[src/rtl/mem_port_arbiter.sv]
// Shares one memory port between instruction fetch and load/store.
// Data has priority; a starvation counter forces a fetch win after MAX_STARVE consecutive losses.
module mem_port_arbiter #(
    parameter int ADDR_W     = 32,
    parameter int DATA_W     = 32,
    parameter int MAX_STARVE = 4
) (
    input  logic                clk,
    input  logic                rst_n,
    input  logic                if_req,
    input  logic [ADDR_W-1:0]   if_addr,
    output logic                if_gnt,
    output logic                if_rvalid,
    output logic [DATA_W-1:0]   if_rdata,
    input  logic                d_req,
    input  logic                d_we,
    input  logic [DATA_W/8-1:0] d_be,
    input  logic [ADDR_W-1:0]   d_addr,
    input  logic [DATA_W-1:0]   d_wdata,
    output logic                d_gnt,
    output logic                d_rvalid,
    output logic [DATA_W-1:0]   d_rdata,
    output logic                mem_req,
    output logic                mem_we,
    output logic [DATA_W/8-1:0] mem_be,
    output logic [ADDR_W-1:0]   mem_addr,
    output logic [DATA_W-1:0]   mem_wdata,
    input  logic                mem_gnt,
    input  logic                mem_rvalid,
    input  logic [DATA_W-1:0]   mem_rdata,
    output logic                busy
);
    localparam int BE_W = DATA_W / 8;
    localparam int SC_W = $clog2(MAX_STARVE + 1);

    typedef enum logic [1:0] {S_IDLE, S_ISSUE, S_WAIT, S_RESP} state_t;

    state_t            r_state;
    logic              r_owner_d;
    logic [SC_W-1:0]   r_starve_cnt;
    logic              r_mem_req;
    logic              r_mem_we;
    logic [BE_W-1:0]   r_mem_be;
    logic [ADDR_W-1:0] r_mem_addr;
    logic [DATA_W-1:0] r_mem_wdata;
    logic [DATA_W-1:0] r_if_rdata;
    logic [DATA_W-1:0] r_d_rdata;
    logic              r_if_rvalid;
    logic              r_d_rvalid;

    logic w_idle;
    logic w_starved;
    logic w_if_win;
    logic w_d_win;

    assign w_idle    = (r_state == S_IDLE);
    assign w_starved = (r_starve_cnt == SC_W'(MAX_STARVE));
    assign w_if_win  = if_req & (~d_req | w_starved);
    assign w_d_win   = d_req & ~w_if_win;

    // Grants are decided combinationally so the requester sees them in the request cycle.
    assign if_gnt    = rst_n & w_idle & w_if_win;
    assign d_gnt     = rst_n & w_idle & w_d_win;

    assign if_rvalid = r_if_rvalid;
    assign d_rvalid  = r_d_rvalid;
    assign if_rdata  = r_if_rdata;
    assign d_rdata   = r_d_rdata;
    assign mem_req   = r_mem_req;
    assign mem_we    = r_mem_we;
    assign mem_be    = r_mem_be;
    assign mem_addr  = r_mem_addr;
    assign mem_wdata = r_mem_wdata;
    assign busy      = (r_state != S_IDLE);

    always_ff @(posedge clk) begin
        if (!rst_n) begin
            r_state      <= S_IDLE;
            r_owner_d    <= 1'b0;
            r_starve_cnt <= '0;
            r_mem_req    <= 1'b0;
            r_mem_we     <= 1'b0;
            r_mem_be     <= '0;
            r_mem_addr   <= '0;
            r_mem_wdata  <= '0;
            r_if_rdata   <= '0;
            r_d_rdata    <= '0;
            r_if_rvalid  <= 1'b0;
            r_d_rvalid   <= 1'b0;
        end else begin
            r_if_rvalid <= 1'b0;
            r_d_rvalid  <= 1'b0;
            case (r_state)
                S_IDLE: begin
                    // A data win with fetch waiting can only happen below saturation.
                    if (!if_req || w_if_win)
                        r_starve_cnt <= '0;
                    else
                        r_starve_cnt <= r_starve_cnt + 1'b1;
                    if (w_if_win) begin
                        r_owner_d  <= 1'b0;
                        r_mem_req  <= 1'b1;
                        r_mem_we   <= 1'b0;
                        r_mem_be   <= '1;
                        r_mem_addr <= if_addr;
                        r_state    <= S_ISSUE;
                    end else if (w_d_win) begin
                        r_owner_d   <= 1'b1;
                        r_mem_req   <= 1'b1;
                        r_mem_we    <= d_we;
                        r_mem_be    <= d_be;
                        r_mem_addr  <= d_addr;
                        r_mem_wdata <= d_wdata;
                        r_state     <= S_ISSUE;
                    end
                end
                S_ISSUE: begin
                    if (mem_gnt) begin
                        r_mem_req <= 1'b0;
                        r_state   <= S_WAIT;
                    end
                end
                S_WAIT: begin
                    if (mem_rvalid) begin
                        if (r_owner_d) begin
                            r_d_rdata  <= mem_rdata;
                            r_d_rvalid <= 1'b1;
                        end else begin
                            r_if_rdata  <= mem_rdata;
                            r_if_rvalid <= 1'b1;
                        end
                        r_state <= S_RESP;
                    end
                end
                S_RESP:  r_state <= S_IDLE;
                default: r_state <= S_IDLE;
            endcase
        end
    end
endmodule

[config.mk]
export PLATFORM = asap7
export DESIGN_NAME = mem_port_arbiter
export DESIGN_NICKNAME = d
export VERILOG_FILES = /design/src/rtl/mem_port_arbiter.sv
export SDC_FILE = /design/constraint.sdc
export NUM_CORES = 1
export LEC_CHECK = 0
export BUFFER_PORTS_ARGS = -buffer_cell BUFx3_ASAP7_75t_R
export CORE_MARGIN = 1
export CORE_UTILIZATION = 50
export CORNER = TC
export DETAILED_ROUTE_END_ITERATION = 16
export PLACE_DENSITY = 0.81
export SLEW_MARGIN = 20
export SYNTH_ARGS = -nofsm -noshare
export SYNTH_HDL_FRONTEND = slang
export SYNTH_SLANG_ARGS = --single-unit
[constraint.sdc]
# times in ps, capacitances in fF
create_clock -name clk -period 270 [get_ports clk]
set_input_delay 27 -clock clk [delete_from_list [all_inputs] [get_ports clk]]
set_output_delay 27 -clock clk [all_outputs]
set_load 2 [all_outputs]
; Word-level counts from Yosys, hierarchy flattened
; Cells that the tools add are included.
[classes]
magnitude_cmp = 0
n_eq_ne = 7
mux = 19
n_addsub = 1
n_reduce_logical = 13
n_shift = 0
n_bitwise = 9
multipliers = 0
n_div = 0
[ops]
columns = operator, n
row1 = $mux W32, 2
row2 = $reduce_and A3 Y1, 6
row3 = $mux W1, 8
row4 = $mux W2, 4
row5 = $mux W4, 2
row6 = $pmux W2 S4, 1
row7 = $reduce_bool A2 Y1, 3
row8 = $and A1 B1 Y1, 5
row9 = $eq A2 B2 Y1 const B, 2
row10 = $ne A2 B2 Y1 const B, 2
row11 = $add A3 B1 Y3 const B, 1
row12 = $eq A3 B3 Y1 const B, 1
row13 = $mux W3, 1
row14 = $ne A3 B1 Y1 const B, 1
row15 = $not A1 Y1, 3
row16 = $eq A2 B1 Y1 const B, 1
row17 = $logic_not A2 Y1, 1
row18 = $pmux W1 S2, 1
row19 = $reduce_and A2 Y1, 1
row20 = $logic_not A1 Y1, 1
row21 = $logic_or A1 B1 Y1, 1
row22 = $or A1 B1 Y1, 1
[totals]
mem_bits_ro = 0
ram_bits = 0
latchBits = 0
n_memories = 0
regBits = 142
out_inout_bits = 139

; Longest topological paths before layout
; Gate-level depths: netlist of run 1.
[depth]
ltp_word = 8
depth_mapped = 8
mapped_depth_nobuf = 4

; Worst setup path after synthesis of run 1
; No wires, ideal clock.
[synth_path]
path_type = reg2reg
start = register r_state[0]
end = register r_d_rdata[10] (netlist: d_rdata[10])
path_slack_ps = 17.6
arrival_ps = 232.3
t_required_ps = 249.9
setup_ps = 20.1
stages_incl_launch_ff = 7
cell_sequence = DFFHQNx1 -> INVx1 -> OR4x1 -> BUFx2 -> BUFx2 -> NAND2x1 -> OA211x2
[synth_between]
elab_chain_cells = 2
[synth_lines]
columns = item, line
row1 = "start, declared", 38  ; state_t r_state;
row2 = "start signal, assigned", 78  ; r_state <= S_IDLE;
row3 = "start signal, assigned", 106  ; r_state <= S_ISSUE;
row4 = "start signal, assigned", 114  ; r_state <= S_ISSUE;
row5 = $eq A2 B2 Y1, 93  ; case (r_state)
row6 = $reduce_and A3 Y1 (no line), --
row7 = "end signal, assigned", 126  ; r_d_rdata <= mem_rdata;
row8 = "end, declared", 47  ; logic [DATA_W-1:0] r_d_rdata;
; Every way passes these cells.
; A chain may end at the register's enable or synchronous reset.

; Worst setup path after layout of run 1
[layout_path]
start = register r_starve_cnt[2]
end = output if_gnt
[layout_between]
elab_chain_cells = 4
[layout_lines]
columns = item, line
row1 = "start, declared", 40  ; logic [SC_W-1:0] r_starve_cnt;
row2 = "start signal, assigned", 99  ; r_starve_cnt <= r_starve_cnt + 1'b1;
row3 = $eq A3 B3 Y1, 57  ; assign w_starved = (r_starve_cnt == SC_W'(MAX_STARVE));
row4 = $or A1 B1 Y1, 58  ; assign w_if_win = if_req & (~d_req | w_starved);
row5 = $and A1 B1 Y1, 58
row6 = $and A1 B1 Y1, 62  ; assign if_gnt = rst_n & w_idle & w_if_win;
row7 = "end, declared", 12  ; output logic if_gnt,
; Every way passes these cells.

==> results of run 1 <==
-- per-layer routing --
layer  GRT usage (%)  vias up  routed length, um
M7                 0        -                  0
M6                 0        0                  0
M5              4.93        0                165
M4              6.46      173                377
M3              25.5      756               1440
M2              25.6     4664                892
M1                 -     3446                  -
-- state kept, by name, indices dropped and copies added (netlist names) --
name	flops
mem_addr	32
mem_we	1
mem_wdata	32
r_owner_d	1
d_rdata	32
if_rdata	32
mem_req	1
d_rvalid	1
r_state	2
if_rvalid	1
mem_be	4
r_starve_cnt	3
-- kinds of logic after synthesis --
kind of cell           share of synthesized area, %
AO/OA/AOI/OAI                                  29.2
flip-flops                                     45.5
AND/OR/NAND/NOR                                11.8
buffers and inverters                          13.3
XOR/XNOR                                      0.176
-- cells in the mapped netlist --
cell,count
AO21x1,34
OA21x2,81
AND2x2,10
BUFx2,46
AND3x1,6
AND5x1,1
AO32x1,2
OR2x2,33
BUFx3,5
BUFx6f,4
OA211x2,97
AND4x1,2
OAI21x1,33
DFFHQNx1,142
OR4x1,2
INVx1,177
NOR2x1,35
XOR2x2,1
NAND2x1,33
-- tightest hold or removal path: cells and delay by family --
kind,cells,cell delay [ps]
compound gates,2,42
buf+inv,2,31
-- how the worst max path moves through the flow --
stage / end / slack (ps) / cells after the start
6_report: if_gnt / -20 / 5
5_1_grt: if_gnt / -30 / 5
3_3_place_gp: mem_addr[15]$_SDFFE_PN0P_ / 20 / 5
2_1_floorplan: d_rdata[10]$_SDFFE_PN0P_ / 18 / 6
4_1_cts: d_gnt / -21 / 5
3_5_place_dp: mem_addr[20]$_SDFFE_PN0P_ / 16 / 5
-- power breakdown --
group | switching (uW) | internal (uW)
sequential | 22.8 | 691
combinational | 198 | 256
clock | 268 | 519
total | 489 | 1470
-- cell type report --
| type | instances | area (um2) |
|---|---|---|
| clock buffer | 27 | 6.46 |
| clock inverter | 5 | 0.685 |
| fill | 660 | 34.1 |
| inverter | 177 | 7.74 |
| multi-input combinational | 370 | 37.7 |
| sequential | 142 | 41.4 |
| tap | 98 | 2.86 |
| timing repair buffer | 571 | 47.0 |
-- cells in the final DEF (no fill, tap or decap) --
| cell | synthesis | routed |
|---|---|---|
| OA211x2 | 97 | 97 |
| AND5x1 | 1 | 1 |
| INVx6 | 0 | 1 |
| NAND2x2 | 0 | 2 |
| OAI21x1 | 33 | 33 |
| BUFx6f | 4 | 9 |
| CKINVDCx5p33 | 0 | 1 |
| INVx1 | 177 | 177 |
| AO32x2 | 0 | 1 |
| BUFx12f | 0 | 1 |
| INVx3 | 0 | 2 |
| OA21x2 | 81 | 81 |
| BUFx2 | 46 | 271 |
| BUFx3 | 5 | 289 |
| BUFx4 | 0 | 1 |
| BUFx24 | 0 | 6 |
| OR2x2 | 33 | 33 |
| NAND2x1 | 33 | 31 |
| AO32x1 | 2 | 1 |
| AO21x1 | 34 | 34 |
| AND2x2 | 10 | 10 |
| OR4x1 | 2 | 2 |
| AND4x1 | 2 | 2 |
| INVx5 | 0 | 1 |
| DFFHQNx1 | 142 | 142 |
| AND3x1 | 6 | 6 |
| BUFx10 | 0 | 19 |
| XOR2x2 | 1 | 1 |
| NOR2x1 | 35 | 35 |
| BUFx4f | 0 | 2 |
-- stage by stage --
stage	hold slack, ps	utilization (%)
after floorplan	37.8	-
after detailed placement	53.0	65.2
after CTS	-17.7	78.9
after global placement	52.9	65.2
after global routing	-1.45	80.9
final	2.88	80.9
-- repair_timing --
| item | CTS | global route |
|---|---|---|
| resized for setup | 1 | 6 |
| endpoints found under the setup margin | 3 | 37 |
| setup buffers | 7 | 1 |
| hold buffers | 226 | 43 |
| hold endpoints to repair | 139 | 27 |
| pin swaps | 1 | 2 |
==> results.json, run 1 <==
{
  "status": "finished, violations left",
  "violations": "setup timing",
  "worstPathMaxFanout": 3,
  "insertion_delay_ps": 82,
  "syn_nets": 883,
  "syn_area_um2": 91.1,
  "drive_gt1_share_pct": 64.1,
  "place_area_um2": 116,
  "crit_required_ps": 243,
  "powerDensity_mw_per_mm2": 13600,
  "crit_type": "reg2out",
  "fin_cells": 1390,
  "grt_pass1_wl_um": 4000,
  "netlist.area_leader.share_pct": 45.5,
  "die_w_um": 15.5,
  "cts_sinks": 142,
  "crit_slowest_cell": "DFFHQNx1",
  "start_util_pct": 51.2,
  "power.total_uw": 1960,
  "seq_area_frac_synth_pct": 45.5,
  "wirelength_um": 2870,
  "min_path_type": "in2reg",
  "path_delay_family": "buffers and inverters",
  "yosys-top-cells-area": "DFFHQNx1 45%, OA211x2 12%, OA21x2 9.1%",
  "dp_cells": 1081,
  "dieArea_um2": 240,
  "hpwl_um": 1530,
  "yosysWarnings": 1,
  "cts_root_buffer": "BUFx4",
  "power.leakage_uw": 0.150,
  "start_kind": "flip-flop",
  "grt_overflow": 0,
  "htreeDepth": 4,
  "holdCritStartpoint": "if_addr[8]",
  "viasPerCell": 6.50,
  "grt_pass1_vias": 8312,
  "timing.rr.end": "mem_addr[17]$_SDFFE_PN0P_",
  "fmax_mhz": 3450,
  "rrSetupSlack_ps": -7,
  "avgSynthCellArea_um2": 0.122,
  "finalCriticalPeriod_ps": 290,
  "max_stage_delay_ps": 56,
  "hold_viol": 0,
  "dp_slack_ps": 15.8,
  "ant_nets": 0,
  "io_pins": 278,
  "hold-path-endpoint": "mem_addr[8]$_SDFFE_PN0P_",
  "grt_max_degree": 65,
  "vdd_ir_drop_max_uv": 5940,
  "die_y_um": 15.5,
  "track_usage_pct": 12.8,
  "timing.slew.headroom_pct": 64.5,
  "setup_ws_ps": -19.7,
  "antenna_cells": 0,
  "num_rows": 49,
  "reg2reg_depth": 7,
  "worst_pin_slew_ps": 114,
  "finalMaxSlewViolations": 0,
  "cp-end-kind": "output port",
  "clockBufferDepth": 2,
  "arrival_ps": 263,
  "hold_depth": 4,
  "cp-startpoint": "r_starve_cnt[2]$_SDFFE_PN0P_",
  "fin_worst_skew_ps": 4.41,
  "gp_congestion": 0.564,
  "drc": 0,
  "drt_iter0_markers": 195,
  "min_period_over_period_pct": 107,
  "rsz0062_at_grt": "true",
  "cts_buffers": 17,
  "synth.distinct_cells": 19,
  "synth_top_cell_by_area": "DFFHQNx1",
  "fin_setup_tns_ps": -77.9,
  "area.growth.synth_to_final_pct": 57.9,
  "cts_tree": "built",
  "ys_ff_latch": 142,
  "syn_inst": 744,
  "numPortBuffers": 277,
  "wire_per_inst_um": 2.07,
  "nets": 1418,
  "rr_startpoint": "r_starve_cnt[2]$_SDFFE_PN0P_",
  "fin_area_um2": 144,
  "path_clk_slew_ps": 17,
  "drv_cap": 0,
  "setup_viol": 15,
  "num_vias": 9039,
  "core_um2": 178,
  "detail_route.first_pass.iterations": 4,
  "cp_cell_sequence": "INVx1 > AO32x2 > BUFx3 > AND3x1 > BUFx3",
  "path_buf_inv": 3,
  "cp_common_cell": "BUFx3"
}
(Power assumes the default switching activity.)
==> run 2, diff against run 1 <==
CORE_UTILIZATION = 52   (was 50)
CTS_BUF_LIST = BUFx4_ASAP7_75t_R BUFx8_ASAP7_75t_R   (was default)
PLACE_DENSITY = 0.82   (was 0.81)
==> run 2 against run 1 <==
Net effect:
- the flow still finishes with violations (setup timing)
- sequential cell count is the same
- count of clock-buffer cells in the layout down 8
- hold slack better by 2.4 ps
- die area down 3.4%
- largest power group is now registers
==> results.json, run 2 (same netlist as run 1, synthesis figures left out) <==
{
  "status": "finished, violations left",
  "violations": "setup timing",
  "gp_congestion": 0.570,
  "drive_gt1_share_pct": 62.1,
  "hpwl_um": 1530,
  "crit_type": "reg2out",
  "min_path_type": "in2reg",
  "switching_share_pct": 27.3,
  "finalMaxSlewViolations": 0,
  "cts_buffers": 17,
  "cts_root_buffer": "BUFx4",
  "clock_power_share_pct": 29.5,
  "ant_nets": 0,
  "finalCriticalPeriod_ps": 284,
  "track_usage_pct": 12.7,
  "io_pins": 278,
  "area.growth.synth_to_final_pct": 49.3,
  "power.leakage_uw": 0.140,
  "place_area_um2": 116,
  "powerDensity_mw_per_mm2": 11900,
  "sequentialPowerShare_pct": 43.9,
  "mostFrequentLayoutCells": "283 x BUFx3, 209 x BUFx2, 177 x INVx1, 142 x DFFHQNx1, 97 x OA211x2",
  "numPortBuffers": 277,
  "wire_per_inst_um": 1.83,
  "grt.busiest_layer": "M3",
  "die_w_um": 15.2,
  "fmax_mhz": 3520,
  "vdd_ir_drop_max_uv": 4550,
  "dieArea_um2": 232,
  "m4_usage_pct": 7.76,
  "cp-end-kind": "output port",
  "cts_sinks": 142,
  "grt_use_m2_pct": 24.8,
  "worst_pin_slew_ps": 104,
  "fin_area_um2": 136,
  "timing.slew.headroom_pct": 67.6,
  "start_util_pct": 53.3,
  "rr_startpoint": "r_starve_cnt[1]$_SDFFE_PN0P_",
  "grt_overflow": 0,
  "nets": 1355,
  "insertion_delay_ps": 77,
  "wirelength_um": 2420,
  "arrival_ps": 257,
  "grt_pass1_vias": 8134,
  "drt_iter0_markers": 176,
  "grt_max_degree": 65,
  "dp_slack_ps": 24.8,
  "num_vias": 8230,
  "core_um2": 171,
  "path_clk_slew_ps": 17,
  "use_m3_pct": 25.2,
  "power.total_uw": 1620,
  "drv_cap": 0,
  "worstPathMaxFanout": 4,
  "detail_route.first_pass.iterations": 4,
  "hold_viol": 0,
  "antenna_cells": 0,
  "power_frac_comb_pct": 26.6,
  "holdCritStartpoint": "if_addr[14]",
  "hold-worst-slack_ps": 5.27,
  "die_y_um": 15.2,
  "grt_pass1_wl_um": 3810,
  "start_kind": "flip-flop",
  "crit_required_ps": 243,
  "p_int_uw": 1180,
  "drc": 0,
  "cts_tree": "built",
  "min_period_over_period_pct": 105,
  "fin_worst_skew_ps": 4.03,
  "htreeDepth": 4,
  "setup_ws_ps": -14.4,
  "setup_viol": 1,
  "cp-startpoint": "r_starve_cnt[1]$_SDFFE_PN0P_",
  "clockBufferDepth": 2,
  "num_rows": 48,
  "viasPerCell": 6.22,
  "utilization_pct": 79.6,
  "power_switching_uw": 443,
  "final_common_cell": "BUFx3",
  "rsz0062_at_grt": "true"
}
==> run 2: cell types whose count changed in the layout (fill, tap and decap cells not counted), moves of 3 or more <==
cell,delta
INVx2,+3
BUFx2,-62
INVx4,+3
BUFx6f,+6
BUFx10,-18
BUFx8,+17
BUFx24,-6
BUFx3,-6
==> run 2: worst max-delay path, cell delays in order (launching register included) <==
cell and delay, ps:
DFFHQNx1 55, AND2x2 24, AO32x2 40, NOR2x1 18, AND2x2 25, BUFx6f 17
==> run 2: final timing paths <==
kind	cells after the start	end	slack, ps
setup / recovery	5	d_gnt	-14
hold / removal	4	mem_addr[14]$_SDFFE_PN0P_	5
hold reg to reg	1	if_rvalid$_SDFF_PN0_	61
setup reg to reg	6	mem_wdata[0]$_SDFFE_PN0P_	11
==> run 2: cell type report <==
class | instances | area [um2]
clock buffer | 19 | 3.18
clock inverter | 11 | 0.846
fill | 727 | 34.8
inverter | 177 | 7.74
multi-input combinational | 370 | 37.6
sequential | 142 | 41.4
tap | 96 | 2.80
timing repair buffer | 508 | 42.4
==> run 2: per-stage QoR <==
stage                     TNS [ps]  instances
after floorplan                  0        744
after global placement           0       1079
after detailed placement         0       1079
after CTS                    -15.6       1321
after global routing         -35.8       1323
final                        -14.4       1323
==> run 2: what timing repair did <==
action,4_1_cts,5_1_grt
setup endpoints to repair,2,2
endpoints found under the hold margin,105,2
gates cloned,0,0
resized for setup,1,1
hold buffers,207,2
setup buffers,6,0
pin swaps,2,1
==> run 2: routing by layer <==
metal | part of all wire [%] | wire [um]
M7 | 0 | 0
M6 | 0 | 0
M5 | 5.6 | 135
M4 | 15 | 362
M3 | 47 | 1130
M2 | 33 | 795
==> run 2: power groups by stage <==
| stage | registers [uW] | logic, uW | clock network (uW) |
|---|---|---|---|
| CTS | 712 | 427 | 480 |
| global placement | 733 | 359 | 0 |
| finish | 713 | 433 | 479 |
| detailed placement | 734 | 360 | 0 |
| floorplan | 732 | 231 | 0 |
| global route | 714 | 450 | 501 |
